--- config.mk ---
export PLATFORM = asap7
export DESIGN_NAME = permission_requester_flat
export DESIGN_NICKNAME = d
export VERILOG_FILES = /design/src/rtl/permission_requester_if.sv /design/src/rtl/permission_requester.sv /design/src/flat_wrapper.sv
export SDC_FILE = /design/constraint.sdc
export NUM_CORES = 1
export LEC_CHECK = 0
export ABC_AREA = 1
export BUFFER_PORTS_ARGS = -buffer_cell BUFx3_ASAP7_75t_R
export CAP_MARGIN = 10
export CORE_ASPECT_RATIO = 1.75
export CORE_MARGIN = 3
export CORE_UTILIZATION = 55
export CORNER = TC
export DETAILED_ROUTE_END_ITERATION = 10
export MAX_ROUTING_LAYER = M5
export PLACE_DENSITY = 0.77
export SLEW_MARGIN = 10
export SYNTH_ARGS = -nofsm -noshare
export SYNTH_HDL_FRONTEND = slang
export SYNTH_SLANG_ARGS = --single-unit
--- constraint.sdc ---
# times in ps, capacitances in fF
create_clock -name clk -period 350 [get_ports clk]
set_clock_uncertainty 10 [all_clocks]
set_input_delay 35 -clock clk [delete_from_list [all_inputs] [get_ports clk]]
set_output_delay 35 -clock clk [all_outputs]
set_load 5 [all_outputs]
--- src/rtl/permission_requester_if.sv ---
// ============================================================================
// permission_requester_if
// Request, checker and actuator signals of the permission requester.
// Revision: 1.0
// ============================================================================
`default_nettype none

interface permission_requester_if;
  logic       req_valid;
  logic       req_ready;
  logic [2:0] user_code;
  logic [2:0] op_code;
  logic       cancel;
  logic [5:0] chk_lines;
  logic       chk_permit;
  logic       run_en;
  logic       resp_valid;
  logic       resp_grant;
  logic       resp_abort;
  logic       busy;

  // Front end plus checker side.
  modport master (
    output req_valid, user_code, op_code, cancel, chk_permit,
    input  req_ready, chk_lines, run_en, resp_valid, resp_grant, resp_abort, busy
  );

  // Requester block side.
  modport slave (
    input  req_valid, user_code, op_code, cancel, chk_permit,
    output req_ready, chk_lines, run_en, resp_valid, resp_grant, resp_abort, busy
  );
endinterface

`default_nettype wire

--- src/rtl/permission_requester.sv ---
// ============================================================================
// permission_requester
// Drives A..F to the permission checker, samples permit, then runs or denies.
// Optional feature macro: PERM_LOCKOUT_EN (16-cycle lockout after 3 denials).
// Revision: 1.0
// ============================================================================
`default_nettype none

module permission_requester #(
  parameter int SETTLE_CYCLES = 1,
  parameter int RUN_CYCLES    = 8,
  parameter int CNT_W         = 8
) (
  input  wire logic             clk,
  input  wire logic             rst_n,
  permission_requester_if.slave bus_if
);

  localparam logic [CNT_W-1:0] SETTLE_LAST = CNT_W'(SETTLE_CYCLES - 1);
  localparam logic [CNT_W-1:0] RUN_LAST    = CNT_W'(RUN_CYCLES - 1);
`ifdef PERM_LOCKOUT_EN
  localparam logic [CNT_W-1:0] LOCK_LAST   = CNT_W'(15);
`endif

  typedef enum logic [2:0] {
    S_IDLE   = 3'd0,
    S_DRIVE  = 3'd1,
    S_SAMPLE = 3'd2,
    S_RUN    = 3'd3,
    S_RESP   = 3'd4
`ifdef PERM_LOCKOUT_EN
    ,
    S_LOCK   = 3'd5
`endif
  } state_t;

  state_t           state_q;
  logic [CNT_W-1:0] cnt_q;
  logic             req_ready_q;
  logic [5:0]       chk_lines_q;
  logic             run_en_q;
  logic             resp_valid_q;
  logic             resp_grant_q;
  logic             resp_abort_q;
  logic             busy_q;
`ifdef PERM_LOCKOUT_EN
  logic [1:0]       deny_cnt_q;
`endif

  always_ff @(posedge clk or negedge rst_n) begin
    if (!rst_n) begin
      state_q      <= S_IDLE;
      cnt_q        <= '0;
      req_ready_q  <= 1'b1;
      chk_lines_q  <= '0;
      run_en_q     <= 1'b0;
      resp_valid_q <= 1'b0;
      resp_grant_q <= 1'b0;
      resp_abort_q <= 1'b0;
      busy_q       <= 1'b0;
`ifdef PERM_LOCKOUT_EN
      deny_cnt_q   <= 2'd0;
`endif
    end else begin
      case (state_q)
        S_IDLE: begin
          if (bus_if.req_valid && req_ready_q) begin
            req_ready_q <= 1'b0;
            busy_q      <= 1'b1;
            cnt_q       <= '0;
            // A null operation is denied without ever touching the checker.
            if (bus_if.op_code == 3'b000) begin
              state_q      <= S_RESP;
              resp_valid_q <= 1'b1;
              resp_grant_q <= 1'b0;
              resp_abort_q <= 1'b0;
            end else begin
              state_q     <= S_DRIVE;
              chk_lines_q <= {bus_if.user_code, bus_if.op_code};
            end
          end
        end

        S_DRIVE: begin
          if (cnt_q == SETTLE_LAST) begin
            state_q <= S_SAMPLE;
            cnt_q   <= '0;
          end else begin
            cnt_q <= cnt_q + CNT_W'(1);
          end
        end

        S_SAMPLE: begin
          cnt_q <= '0;
          if (bus_if.chk_permit) begin
            state_q  <= S_RUN;
            run_en_q <= 1'b1;
          end else begin
            state_q      <= S_RESP;
            chk_lines_q  <= '0;
            resp_valid_q <= 1'b1;
            resp_grant_q <= 1'b0;
            resp_abort_q <= 1'b0;
          end
        end

        S_RUN: begin
          // Cancel and revocation both end the run early; cancel has priority.
          if (bus_if.cancel || !bus_if.chk_permit || (cnt_q == RUN_LAST)) begin
            state_q      <= S_RESP;
            run_en_q     <= 1'b0;
            chk_lines_q  <= '0;
            resp_valid_q <= 1'b1;
            resp_grant_q <= 1'b1;
            resp_abort_q <= bus_if.cancel || !bus_if.chk_permit;
          end else begin
            cnt_q <= cnt_q + CNT_W'(1);
          end
        end

        S_RESP: begin
          resp_valid_q <= 1'b0;
          resp_grant_q <= 1'b0;
          resp_abort_q <= 1'b0;
          cnt_q        <= '0;
`ifdef PERM_LOCKOUT_EN
          if (resp_grant_q) begin
            deny_cnt_q  <= 2'd0;
            state_q     <= S_IDLE;
            req_ready_q <= 1'b1;
            busy_q      <= 1'b0;
          end else if (deny_cnt_q == 2'd2) begin
            state_q <= S_LOCK;
          end else begin
            deny_cnt_q  <= deny_cnt_q + 2'd1;
            state_q     <= S_IDLE;
            req_ready_q <= 1'b1;
            busy_q      <= 1'b0;
          end
`else
          state_q     <= S_IDLE;
          req_ready_q <= 1'b1;
          busy_q      <= 1'b0;
`endif
        end

`ifdef PERM_LOCKOUT_EN
        S_LOCK: begin
          if (cnt_q == LOCK_LAST) begin
            state_q     <= S_IDLE;
            cnt_q       <= '0;
            deny_cnt_q  <= 2'd0;
            req_ready_q <= 1'b1;
            busy_q      <= 1'b0;
          end else begin
            cnt_q <= cnt_q + CNT_W'(1);
          end
        end
`endif

        default: begin
          state_q      <= S_IDLE;
          cnt_q        <= '0;
          req_ready_q  <= 1'b1;
          chk_lines_q  <= '0;
          run_en_q     <= 1'b0;
          resp_valid_q <= 1'b0;
          resp_grant_q <= 1'b0;
          resp_abort_q <= 1'b0;
          busy_q       <= 1'b0;
        end
      endcase
    end
  end

  assign bus_if.req_ready  = req_ready_q;
  assign bus_if.chk_lines  = chk_lines_q;
  assign bus_if.run_en     = run_en_q;
  assign bus_if.resp_valid = resp_valid_q;
  assign bus_if.resp_grant = resp_grant_q;
  assign bus_if.resp_abort = resp_abort_q;
  assign bus_if.busy       = busy_q;

endmodule

`default_nettype wire

--- src/flat_wrapper.sv ---
// flat-port wrapper written by rule: the top's interface ports become plain ports
module permission_requester_flat 
#(
  parameter int SETTLE_CYCLES = 1,
  parameter int RUN_CYCLES    = 8,
  parameter int CNT_W         = 8
)
  (clk, rst_n, bus_if_req_valid, bus_if_user_code, bus_if_op_code, bus_if_cancel, bus_if_chk_permit, bus_if_req_ready, bus_if_chk_lines, bus_if_run_en, bus_if_resp_valid, bus_if_resp_grant, bus_if_resp_abort, bus_if_busy);
  permission_requester_if bus_if_i ();
  input  wire logic clk;
  input  wire logic rst_n;
  input wire logic [$bits(bus_if_i.req_valid)-1:0] bus_if_req_valid;
  input wire logic [$bits(bus_if_i.user_code)-1:0] bus_if_user_code;
  input wire logic [$bits(bus_if_i.op_code)-1:0] bus_if_op_code;
  input wire logic [$bits(bus_if_i.cancel)-1:0] bus_if_cancel;
  input wire logic [$bits(bus_if_i.chk_permit)-1:0] bus_if_chk_permit;
  output wire logic [$bits(bus_if_i.req_ready)-1:0] bus_if_req_ready;
  output wire logic [$bits(bus_if_i.chk_lines)-1:0] bus_if_chk_lines;
  output wire logic [$bits(bus_if_i.run_en)-1:0] bus_if_run_en;
  output wire logic [$bits(bus_if_i.resp_valid)-1:0] bus_if_resp_valid;
  output wire logic [$bits(bus_if_i.resp_grant)-1:0] bus_if_resp_grant;
  output wire logic [$bits(bus_if_i.resp_abort)-1:0] bus_if_resp_abort;
  output wire logic [$bits(bus_if_i.busy)-1:0] bus_if_busy;
  assign bus_if_i.req_valid = bus_if_req_valid;
  assign bus_if_i.user_code = bus_if_user_code;
  assign bus_if_i.op_code = bus_if_op_code;
  assign bus_if_i.cancel = bus_if_cancel;
  assign bus_if_i.chk_permit = bus_if_chk_permit;
  assign bus_if_req_ready = bus_if_i.req_ready;
  assign bus_if_chk_lines = bus_if_i.chk_lines;
  assign bus_if_run_en = bus_if_i.run_en;
  assign bus_if_resp_valid = bus_if_i.resp_valid;
  assign bus_if_resp_grant = bus_if_i.resp_grant;
  assign bus_if_resp_abort = bus_if_i.resp_abort;
  assign bus_if_busy = bus_if_i.busy;
  permission_requester #(.SETTLE_CYCLES(SETTLE_CYCLES), .RUN_CYCLES(RUN_CYCLES), .CNT_W(CNT_W)) u_core (.clk(clk), .rst_n(rst_n), .bus_if(bus_if_i));
endmodule
==> impl_metrics.yaml, run 1 <==
routing:
  vias: 1612
  vias_per_cell: 5.355
  drt_iter0_drc: 34
  drcViolationCount: 0
  totalWireLength_um: 446
  post_drt_wl_per_cell_um: 1.482
  ant_nets: 0
  drt_first_pass_iters: 3
clock_network:
  htree_levels: 1
  tritoncts: "done"
  clockRootBuffer: "BUFx2"
  cts_setup_buffers: 0
  clkTransAtPathRegs_ps: 41
  cts-buffers-inserted: 3
  clkSinkCount: 23
  insertion_delay_ps: 49
  clock_path_buffers: 2
finish:
  final_core_util: 0.6862
  layout_commonest_cell: "INVx1"
  n_antenna_cell: 0
  final_area_um2: 30.09
  nets: 249
  area_growth_pct: 18.08
  final_cells: 301
  layout_common_cells: "INVx1, BUFx3, DFFASRHQNx1, TIEHIx1, OAI21x1"
  layout-drive-gt1-share: 0.2743
worst_setup_path:
  end_kind: "register"
  worstPathMaxFanout: 8
  cp.arrival_ps: 340
  cpMostUsedCell: "OAI21x1"
  critical_path.top_delay_family: "buffers and inverters"
  crit_type: "reg -> reg"
  cp_slowest_stage_delay_ps: 87
  required_ps: 374
  startpoint_type: "register"
  worst_path_max_delay_cell: "DFFASRHQNx1"
  crit_buf_inv: 3
  crit_chain: "INVx2 -> NAND2x2 -> NOR2x2 -> INVx1 -> OAI21x1 -> BUFx3 -> NAND2x1 -> OAI21x1"
timing:
  worst_pin_slew_ps: 103.0
  fmax_mhz: 3171
  finalHoldViolations: 0
  tns_ps: 0
  rsz0062_at_grt: "no"
  finalCriticalPeriod_ps: 315.4
  finalCritPeriodShare: 0.9011
  maxSlewHeadroom: 0.6782
  slew_violations: 0
  setup_viol: 0
flow_run:
  maxCapViolCount: 0
floorplan:
  dieArea_um2: 167.2
  core_region_area_um2: 43.86
  die_width_um: 11.15
  start_util: 0.5811
  io_pins: 23
  dieHeight_um: 15.00
  floorplan.rows: 32
global_routing:
  grt_overflow: 0
  grt_pass1_wl_um: 765
  grt_pass1_vias: 1690
  grt_usage: 0.04450
  grt_max_degree: 24
power_and_ir_drop:
  peakVddDrop_uv: 6408
  pwr_density_cell_nw_per_um2: 16330
  finalPower_uw: 491.4
  p_leak_nw: 20.61
placement:
  port_buffers: 22
  place.gp.congestion: 0.5191
  dp_hpwl_um: 390.5
  placedCellCount: 295
  place_area_um2: 29.66
yosys:
  yosysWarnings: 1
  syn-cell-area_um2: 25.49
  syn_inst: 190
  synth_cell_types: 29
  ys_seq_area_frac: 0.3421
  ys_seq_elements: 23
  synth.avg_cell_area_um2: 0.1341
status:
  outcome: "complete, no violations"
min_path:
  hp-class: "in -> reg"
==> power by group <==
part,switching [mW],internal (mW)
Combinational,0.209,0.116
Clock,0.0232,0.0117
Sequential,0.0303,0.101
==> path summary, 6_finish.rpt <==
check | start | to | slack [ps] | depth (start not counted)
hold reg to reg | u_core.bus_if.resp_abort | u_core.bus_if.resp_abort | 46 | 1
max in group asynchronous | rst_n | u_core.bus_if.req_ready | 265 | 3
hold / removal | bus_if_chk_permit | u_core.bus_if.run_en | 0.7 | 3
setup / recovery | u_core.state_q[1] | u_core.cnt_q[0] | 35 | 8
setup reg to reg | u_core.state_q[1] | u_core.cnt_q[0] | 35 | 8
min in group asynchronous | rst_n | u_core.cnt_q[3] | 12 | 3
==> final cells by class <==
class | instances | area, um2
Tap cell | 64 | 1.866
Sequential cell | 23 | 8.719
Timing Repair Buffer | 26 | 2.245
Tie cell | 23 | 1.006
Multi-Input combinational cell | 126 | 14.22
Inverter | 35 | 1.750
Clock buffer | 4 | 0.2916
Fill cell | 265 | 13.76
==> state kept, by name, indices dropped and copies added (netlist names) <==
signal	flops
u_core.bus_if.chk_lines	6
u_core.bus_if.resp_abort	1
u_core.bus_if.req_ready	1
u_core.bus_if.run_en	1
u_core.cnt_q	8
u_core.bus_if.resp_grant	1
u_core.bus_if.busy	1
u_core.bus_if.resp_valid	1
u_core.state_q	3
==> stage by stage <==
| stage | worst slack [ps] | hold WS (ps) |
|---|---|---|
| after global routing | 24.21 | 0.7091 |
| after CTS | 35.08 | 0.5125 |
| after detailed placement | 33.98 | 34.37 |
| final | 34.60 | 0.6681 |
| after global placement | 38.45 | 33.90 |
| after floorplan | 77.36 | -1.668 |
==> synth_stat cells <==
cell type     n  area share
BUFx4f        1      0.0046
INVx1        29       0.050
INVx3         1      0.0029
NOR2x2        7       0.040
BUFx3         1      0.0034
NAND2x2      13       0.074
OA21x2        2      0.0080
INVx8         1      0.0057
BUFx12f       1       0.010
INVx4         1      0.0034
TIEHIx1       1      0.0017
AOI21x1       8       0.037
INVx2         3      0.0069
OR2x6         1      0.0069
NOR3x1        2       0.013
AO22x1        1      0.0051
AND3x4        1      0.0080
OR3x1         2      0.0069
OAI21x1      22        0.10
AO21x1        7       0.024
NAND2x1      20       0.069
AND3x1        7       0.024
AND2x2        5       0.017
AND4x1        1      0.0040
AOI22x1       1      0.0057
NAND3x1       9       0.057
BUFx6f        2       0.011
DFFASRHQNx1  23        0.34
NOR2x1       17       0.058
==> routing by layer <==
metal | track usage | vias up | share of wire | routed length (um)
M4 | 0.02033 | 12 | 0.11 | 50
M3 | 0.08113 | 66 | 0.57 | 256
M5 | 0.006356 | 0 | 0.013 | 6
M2 | 0.05595 | 869 | 0.30 | 132
M1 | - | 665 | - | -
M6 | - | 0 | 0 | 0
M7 | - | - | 0 | 0
==> worst reg2reg max path, stage by stage, from the launching register on <==
cell and delay [ps]:
DFFASRHQNx1 87, INVx2 26, NAND2x2 17, NOR2x2 24, INVx1 16, OAI21x1 44
BUFx3 48, NAND2x1 19, OAI21x1 10
==> logic make-up after synthesis <==
| group | share of synthesized area |
|---|---|
| other | 0.001716 |
| AND/OR/NAND/NOR | 0.3776 |
| buffers and inverters | 0.09840 |
| AO/OA/AOI/OAI | 0.1802 |
| flip-flops | 0.3421 |
==> repair_timing <==
| action | CTS | global route |
|---|---|---|
| hold buffers | 2 | 0 |
| endpoints found under the hold margin | 23 | 0 |
| resized for setup | 0 | 0 |
| endpoints found under the setup margin | 0 | 0 |
No activity file was read; power rests on OpenSTA's default activity.
==> run 2: changes to the inputs <==
--- a/config.mk
+++ b/config.mk
@@ -10,11 +10,11 @@
 export CAP_MARGIN = 10
 export CORE_ASPECT_RATIO = 1.75
 export CORE_MARGIN = 3
-export CORE_UTILIZATION = 55
+export CORE_UTILIZATION = 48
 export CORNER = TC
 export DETAILED_ROUTE_END_ITERATION = 10
 export MAX_ROUTING_LAYER = M5
-export PLACE_DENSITY = 0.77
+export PLACE_DENSITY = 0.69
 export SLEW_MARGIN = 10
 export SYNTH_ARGS = -nofsm -noshare
 export SYNTH_HDL_FRONTEND = slang
==> run 2 against run 1 <==
Core utilization shrank 7.3 points. Worst setup slack better by 12 ps. Critical path type unchanged. Critical endpoint is now u_core.cnt_q[2]. Cell count grew 3.0%.
==> impl_metrics.yaml, run 2 (synthesis gave the netlist of run 1 again) <==
timing:
  maxSlewHeadroom: 0.6568
  setup_viol: 0
  finalCriticalPeriod_ps: 303.1
  rsz0062_at_grt: "no"
  fmax_mhz: 3299
  worst_pin_slew_ps: 109.8
  finalHoldViolations: 0
  tns_ps: 0
  finalCritPeriodShare: 0.8660
  slew_violations: 0
routing:
  wl_m3_um: 270
  drcViolationCount: 0
  drt_first_pass_iters: 4
  drt_iter0_drc: 33
  vias: 1659
  wl_m2_um: 150
  vias_per_cell: 5.352
  ant_nets: 0
  wl_m4_um: 46
  totalWireLength_um: 476
  post_drt_wl_per_cell_um: 1.535
floorplan:
  start_util: 0.5090
  core_region_area_um2: 50.07
  die_width_um: 11.51
  floorplan.rows: 34
  io_pins: 23
  dieArea_um2: 180.0
  dieHeight_um: 15.64
clock_network:
  htree_levels: 1
  clkSinkCount: 23
  tritoncts: "done"
  clkTransAtPathRegs_ps: 42
  insertion_delay_ps: 51
  clockRootBuffer: "BUFx2"
  clock_path_buffers: 2
  cts-buffers-inserted: 3
  postCtsResizedCells: 0
worst_setup_path:
  cp.arrival_ps: 330
  r2r_end: "u_core.cnt_q[2]"
  rr_worst_depth: 8
  r2r_start: "u_core.cnt_q[0]"
  startpoint_type: "register"
  required_ps: 377
  rrSetupSlack_ps: 47
  crit_type: "reg -> reg"
  worstPathMaxFanout: 10
  end_kind: "register"
global_routing:
  grt_pass1_vias: 1699
  grt_max_degree: 24
  grt_usage: 0.04280
  grt_overflow: 0
  grt_pass1_wl_um: 788
finish:
  layout_common_cells: "INVx1, BUFx3, DFFASRHQNx1, TIEHIx1, OAI21x1"
  nets: 254
  fillers: 307
  largest_register: "u_core.cnt_q"
  largest_reg_flops: 8
  multiInputGateArea_um2: 14.22
  layout-drive-gt1-share: 0.2893
  final_core_util: 0.6130
  area_growth_pct: 20.42
  final_cells: 310
  n_antenna_cell: 0
  regArea_um2: 8.719
  layout_commonest_cell: "INVx1"
placement:
  port_buffers: 22
  placedCellCount: 303
  place.gp.congestion: 0.5168
  dp_hpwl_um: 407.6
power_and_ir_drop:
  p_int_uw: 236.2
  pwr-share-seq: 0.245
  combPwrFrac: 0.684
  clkPwrFrac: 0.071
  peakVddDrop_uv: 5728
  finalPower_uw: 503.5
  p_sw_uw: 267.3
  switching_share: 0.5308
  p_leak_nw: 21.38
  pwr_density_cell_nw_per_um2: 16410
min_path:
  hp-class: "in -> async"
flow_run:
  maxCapViolCount: 0
status:
  outcome: "complete, no violations"
[run 2: changes by cell type in the layout (fill, tap and decap cells not counted), sizes merged]
| cell | change |
|---|---|
| BUF | +5 |
[run 2: layout make-up]
class | instances | share of cell area
Tap cell | 68 | 0.06461
Tie cell | 23 | 0.03278
Timing Repair Buffer | 31 | 0.08884
Multi-Input combinational cell | 126 | 0.4632
Inverter | 35 | 0.05701
Clock buffer | 4 | 0.009501
Sequential cell | 23 | 0.2841
[run 2: layer usage]
layer  vias up  share of wire  GRT usage
M1         675              -          -
M2         930           0.32    0.05639
M3          39           0.57    0.07522
M4          15          0.097    0.01942
M5           0          0.017   0.007218
M6           0              0          -
M7           -              0          -
[run 2: through the flow]
stage | area, um2 | hold slack [ps] | setup slack (ps)
floorplan | 26.45 | -1.668 | 77.36
global placement | 30.18 | 34.50 | 50.72
detailed placement | 30.18 | 34.77 | 44.58
CTS | 30.69 | 9.808 | 45.04
global route | 30.69 | 8.681 | 35.59
finish | 30.69 | 11.01 | 46.89
[run 2: critical path, stage by stage, from the launching register on]
cell	delay, ps
DFFASRHQNx1	87
NOR2x2	32
INVx4	15
NOR2x2	11
AOI21x1	17
OAI21x1	57
BUFx6f	40
NAND2x2	10
OAI21x1	8
[run 2: worst max path at each step]
stage	from	endpoint	slack, ps	cells after the start
detailed placement	u_core.cnt_q[0]	u_core.cnt_q[2]	45	8
global placement	u_core.cnt_q[0]	u_core.cnt_q[2]	51	8
CTS	u_core.cnt_q[0]	u_core.cnt_q[2]	45	8
finish	u_core.cnt_q[0]	u_core.cnt_q[2]	47	8
global route	u_core.cnt_q[0]	u_core.cnt_q[2]	36	8
floorplan	u_core.cnt_q[0]	u_core.bus_if.chk_lines[0]	77	8
[run 2: timing repair]
action / CTS / global route
hold buffers: 3 / 0
setup buffers: 0 / 0
hold endpoints to repair: 24 / 0
[run 2: power groups by stage]
stage               sequential [mW]  clock (mW)  combinational [mW]
floorplan                     0.121           0               0.306
global placement              0.126           0               0.346
detailed placement            0.126           0               0.347
CTS                           0.124      0.0361               0.349
global route                  0.125      0.0389               0.363
finish                        0.123      0.0358               0.344
==> run 3: changes to the inputs <==
--- a/config.mk
+++ b/config.mk
@@ -5,16 +5,16 @@
 export SDC_FILE = /design/constraint.sdc
 export NUM_CORES = 1
 export LEC_CHECK = 0
-export ABC_AREA = 1
 export BUFFER_PORTS_ARGS = -buffer_cell BUFx3_ASAP7_75t_R
 export CAP_MARGIN = 10
 export CORE_ASPECT_RATIO = 1.75
 export CORE_MARGIN = 3
 export CORE_UTILIZATION = 48
 export CORNER = TC
+export CTS_BUF_LIST = BUFx16f_ASAP7_75t_R
 export DETAILED_ROUTE_END_ITERATION = 10
 export MAX_ROUTING_LAYER = M5
-export PLACE_DENSITY = 0.69
+export PLACE_DENSITY = 0.71
 export SLEW_MARGIN = 10
 export SYNTH_ARGS = -nofsm -noshare
 export SYNTH_HDL_FRONTEND = slang
==> constraint.sdc (replaced) <==
# times in ps, capacitances in fF
create_clock -name clk -period 330 [get_ports clk]
set_clock_uncertainty 10 [all_clocks]
set_input_delay 33 -clock clk [delete_from_list [all_inputs] [get_ports clk]]
set_output_delay 33 -clock clk [all_outputs]
set_load 5 [all_outputs]
==> run 3 against run 2 <==
Area after synthesis down 25%. Combinational power down 98%. Critical path depth down 3.
==> impl_metrics.yaml, run 3 <==
clock_network:
  clkSinkCount: 23
  clock_path_buffers: 2
  tritoncts: "done"
  insertion_delay_ps: 37
  htree_levels: 1
  cts_setup_buffers: 0
  clockRootBuffer: "BUFx16f"
  clkTransAtPathRegs_ps: 11
  cts-buffers-inserted: 3
yosys:
  synth.avg_cell_area_um2: 0.1440
  synth_common_cells: "DFFASRHQNx1, INVx1, NAND2x1, AO21x1, OA21x2"
  ys.flop_type: "DFFASRHQNx1"
  syn-cell-area_um2: 19.16
  ys_seq_area_frac: 0.4551
  synth_compound_area_frac: 0.2230
  yosysTopAreaCell: "DFFASRHQNx1"
  yosysWarnings: 1
  synth_top_area_share: 0.4551
  ys_seq_elements: 23
  async_reset_ff_frac: 1.000
  syn_inst: 133
  synth_xor_area_frac: 0
  synthSimpleGateAreaFrac: 0.2588
  synth_comb_area_leader: "simple AND/OR/NAND/NOR gates"
  synth_most_common_cell: "DFFASRHQNx1"
  synthAdderAreaFrac: 0
  synth_cell_types: 26
  yosys-top-cells-area: "DFFASRHQNx1, NAND2x1, AO21x1, OA21x2, INVx1"
finish:
  final_area_um2: 24.93
  layout_common_cells: "BUFx3, DFFASRHQNx1, TIEHIx1, INVx1, NAND2x1"
  largest_reg_flops: 8
  layout-drive-gt1-share: 0.2787
  final_core_util: 0.6552
  nets: 195
  final_cells: 243
  area_growth_pct: 30.14
  fillers: 221
  n_antenna_cell: 0
  layout_commonest_cell: "BUFx3"
  largest_register: "u_core.cnt_q"
routing:
  drt_first_pass_iters: 4
  drt_iter0_drc: 42
  ant_nets: 0
  vias: 1332
  post_drt_wl_per_cell_um: 1.695
  drcViolationCount: 0
  totalWireLength_um: 412
  vias_per_cell: 5.481
worst_setup_path:
  rr_worst_depth: 5
  worstPathMaxFanout: 10
  cp_slowest_stage_delay_ps: 87
  startpoint_type: "register"
  cp.depth: 5
  end_kind: "register"
  crit_chain: "NOR3x2 -> AO211x2 -> AOI21x1 -> NAND2x1 -> OAI22x1"
  worst_path_max_delay_cell: "DFFASRHQNx1"
  rrSetupSlack_ps: 31
  critical_path.top_delay_family: "compound AO/OA/AOI/OAI gates"
  cp.arrival_ps: 304
  crit_type: "reg -> reg"
  required_ps: 334
  crit_buf_inv: 0
placement:
  placedCellCount: 238
  dp_hpwl_um: 338.7
  place.gp.congestion: 0.5667
  port_buffers: 22
  pre_cts_slack_ps: 31.71
  place_area_um2: 23.85
global_routing:
  grt_pass1_vias: 1366
  grt_overflow: 0
  grt_usage: 0.04341
  grt_max_degree: 24
  grt_pass1_wl_um: 662
timing:
  finalCriticalPeriod_ps: 299.5
  maxSlewHeadroom: 0.7501
  setup_viol: 0
  worst_pin_slew_ps: 79.98
  holdWs_ps: 7.546
  finalCritPeriodShare: 0.9076
  finalHoldViolations: 0
  fmax_mhz: 3339
  rsz0062_at_grt: "no"
  timing.final.ws_setup_ps: 30.51
  tns_ps: 0
  slew_violations: 0
floorplan:
  dieArea_um2: 154.7
  floorplan.rows: 30
  io_pins: 23
  die_width_um: 10.78
  dieHeight_um: 14.36
  start_util: 0.5034
  core_region_area_um2: 38.05
power_and_ir_drop:
  pwr_density_cell_nw_per_um2: 6370
  finalPower_uw: 158.8
  p_leak_nw: 22.68
  peakVddDrop_uv: 4155
status:
  outcome: "complete, no violations"
flow_run:
  maxCapViolCount: 0
min_path:
  hp-class: "in -> async"
==> run 3: final cells by class <==
cell class | instances | area (um2) | area share
multi-input cells | 86 | 9.229 | 0.3702
tie cells | 23 | 1.006 | 0.04035
clock buffers | 3 | 0.9623 | 0.03860
inverters | 20 | 0.8748 | 0.03509
clock inverters | 1 | 0.04374 | 0.001754
well taps | 60 | 1.750 | 0.07018
repair buffers | 27 | 2.347 | 0.09415
flip-flops and latches | 23 | 8.719 | 0.3497
==> run 3: repair_timing <==
| item | 4_1_cts | 5_1_grt |
|---|---|---|
| endpoints found under the setup margin | 0 | 0 |
| hold buffers | 1 | 0 |
| hold endpoints to repair | 22 | 0 |
| resized for setup | 0 | 0 |
==> run 3: kinds of logic after synthesis <==
family          Yosys count
compound gates           37
buf+inv                  23
flops                    23
other cells               1
simple gates             49
==> run 3: worst register-to-register path, stage delays in order, from the launching register on <==
cell,delay [ps]
DFFASRHQNx1,87
NOR3x2,35
AO211x2,34
AOI21x1,43
NAND2x1,44
OAI22x1,25
==> run 3: power by group <==
group / internal [mW] / switching, mW / leakage [nW]
registers: 0.0570 / 0 / 3.95
logic: 0.00286 / 0.00525 / 17.2
clock network: 0.0636 / 0.0301 / 1.56
total: 0.123 / 0.0354 / 22.7
==> run 3: metal layers <==
| metal | share of wire | track usage | wire (um) |
|---|---|---|---|
| M7 | 0 | - | 0 |
| M6 | 0 | - | 0 |
| M4 | 0.049 | 0.008772 | 20 |
| M2 | 0.33 | 0.05908 | 135 |
| M3 | 0.58 | 0.07977 | 238 |
| M5 | 0.041 | 0.01067 | 17 |
==> run 3: worst paths after layout <==
| kind | from | to |
|---|---|---|
| max | u_core.cnt_q[1] | u_core.cnt_q[5] |
| min | rst_n | u_core.bus_if.resp_abort |
| max reg2reg | u_core.cnt_q[1] | u_core.cnt_q[5] |
| min reg2reg | u_core.bus_if.resp_abort | u_core.bus_if.resp_abort |
| max in group asynchronous | rst_n | u_core.bus_if.req_ready |
| min in group clk | bus_if_cancel | u_core.bus_if.resp_abort |
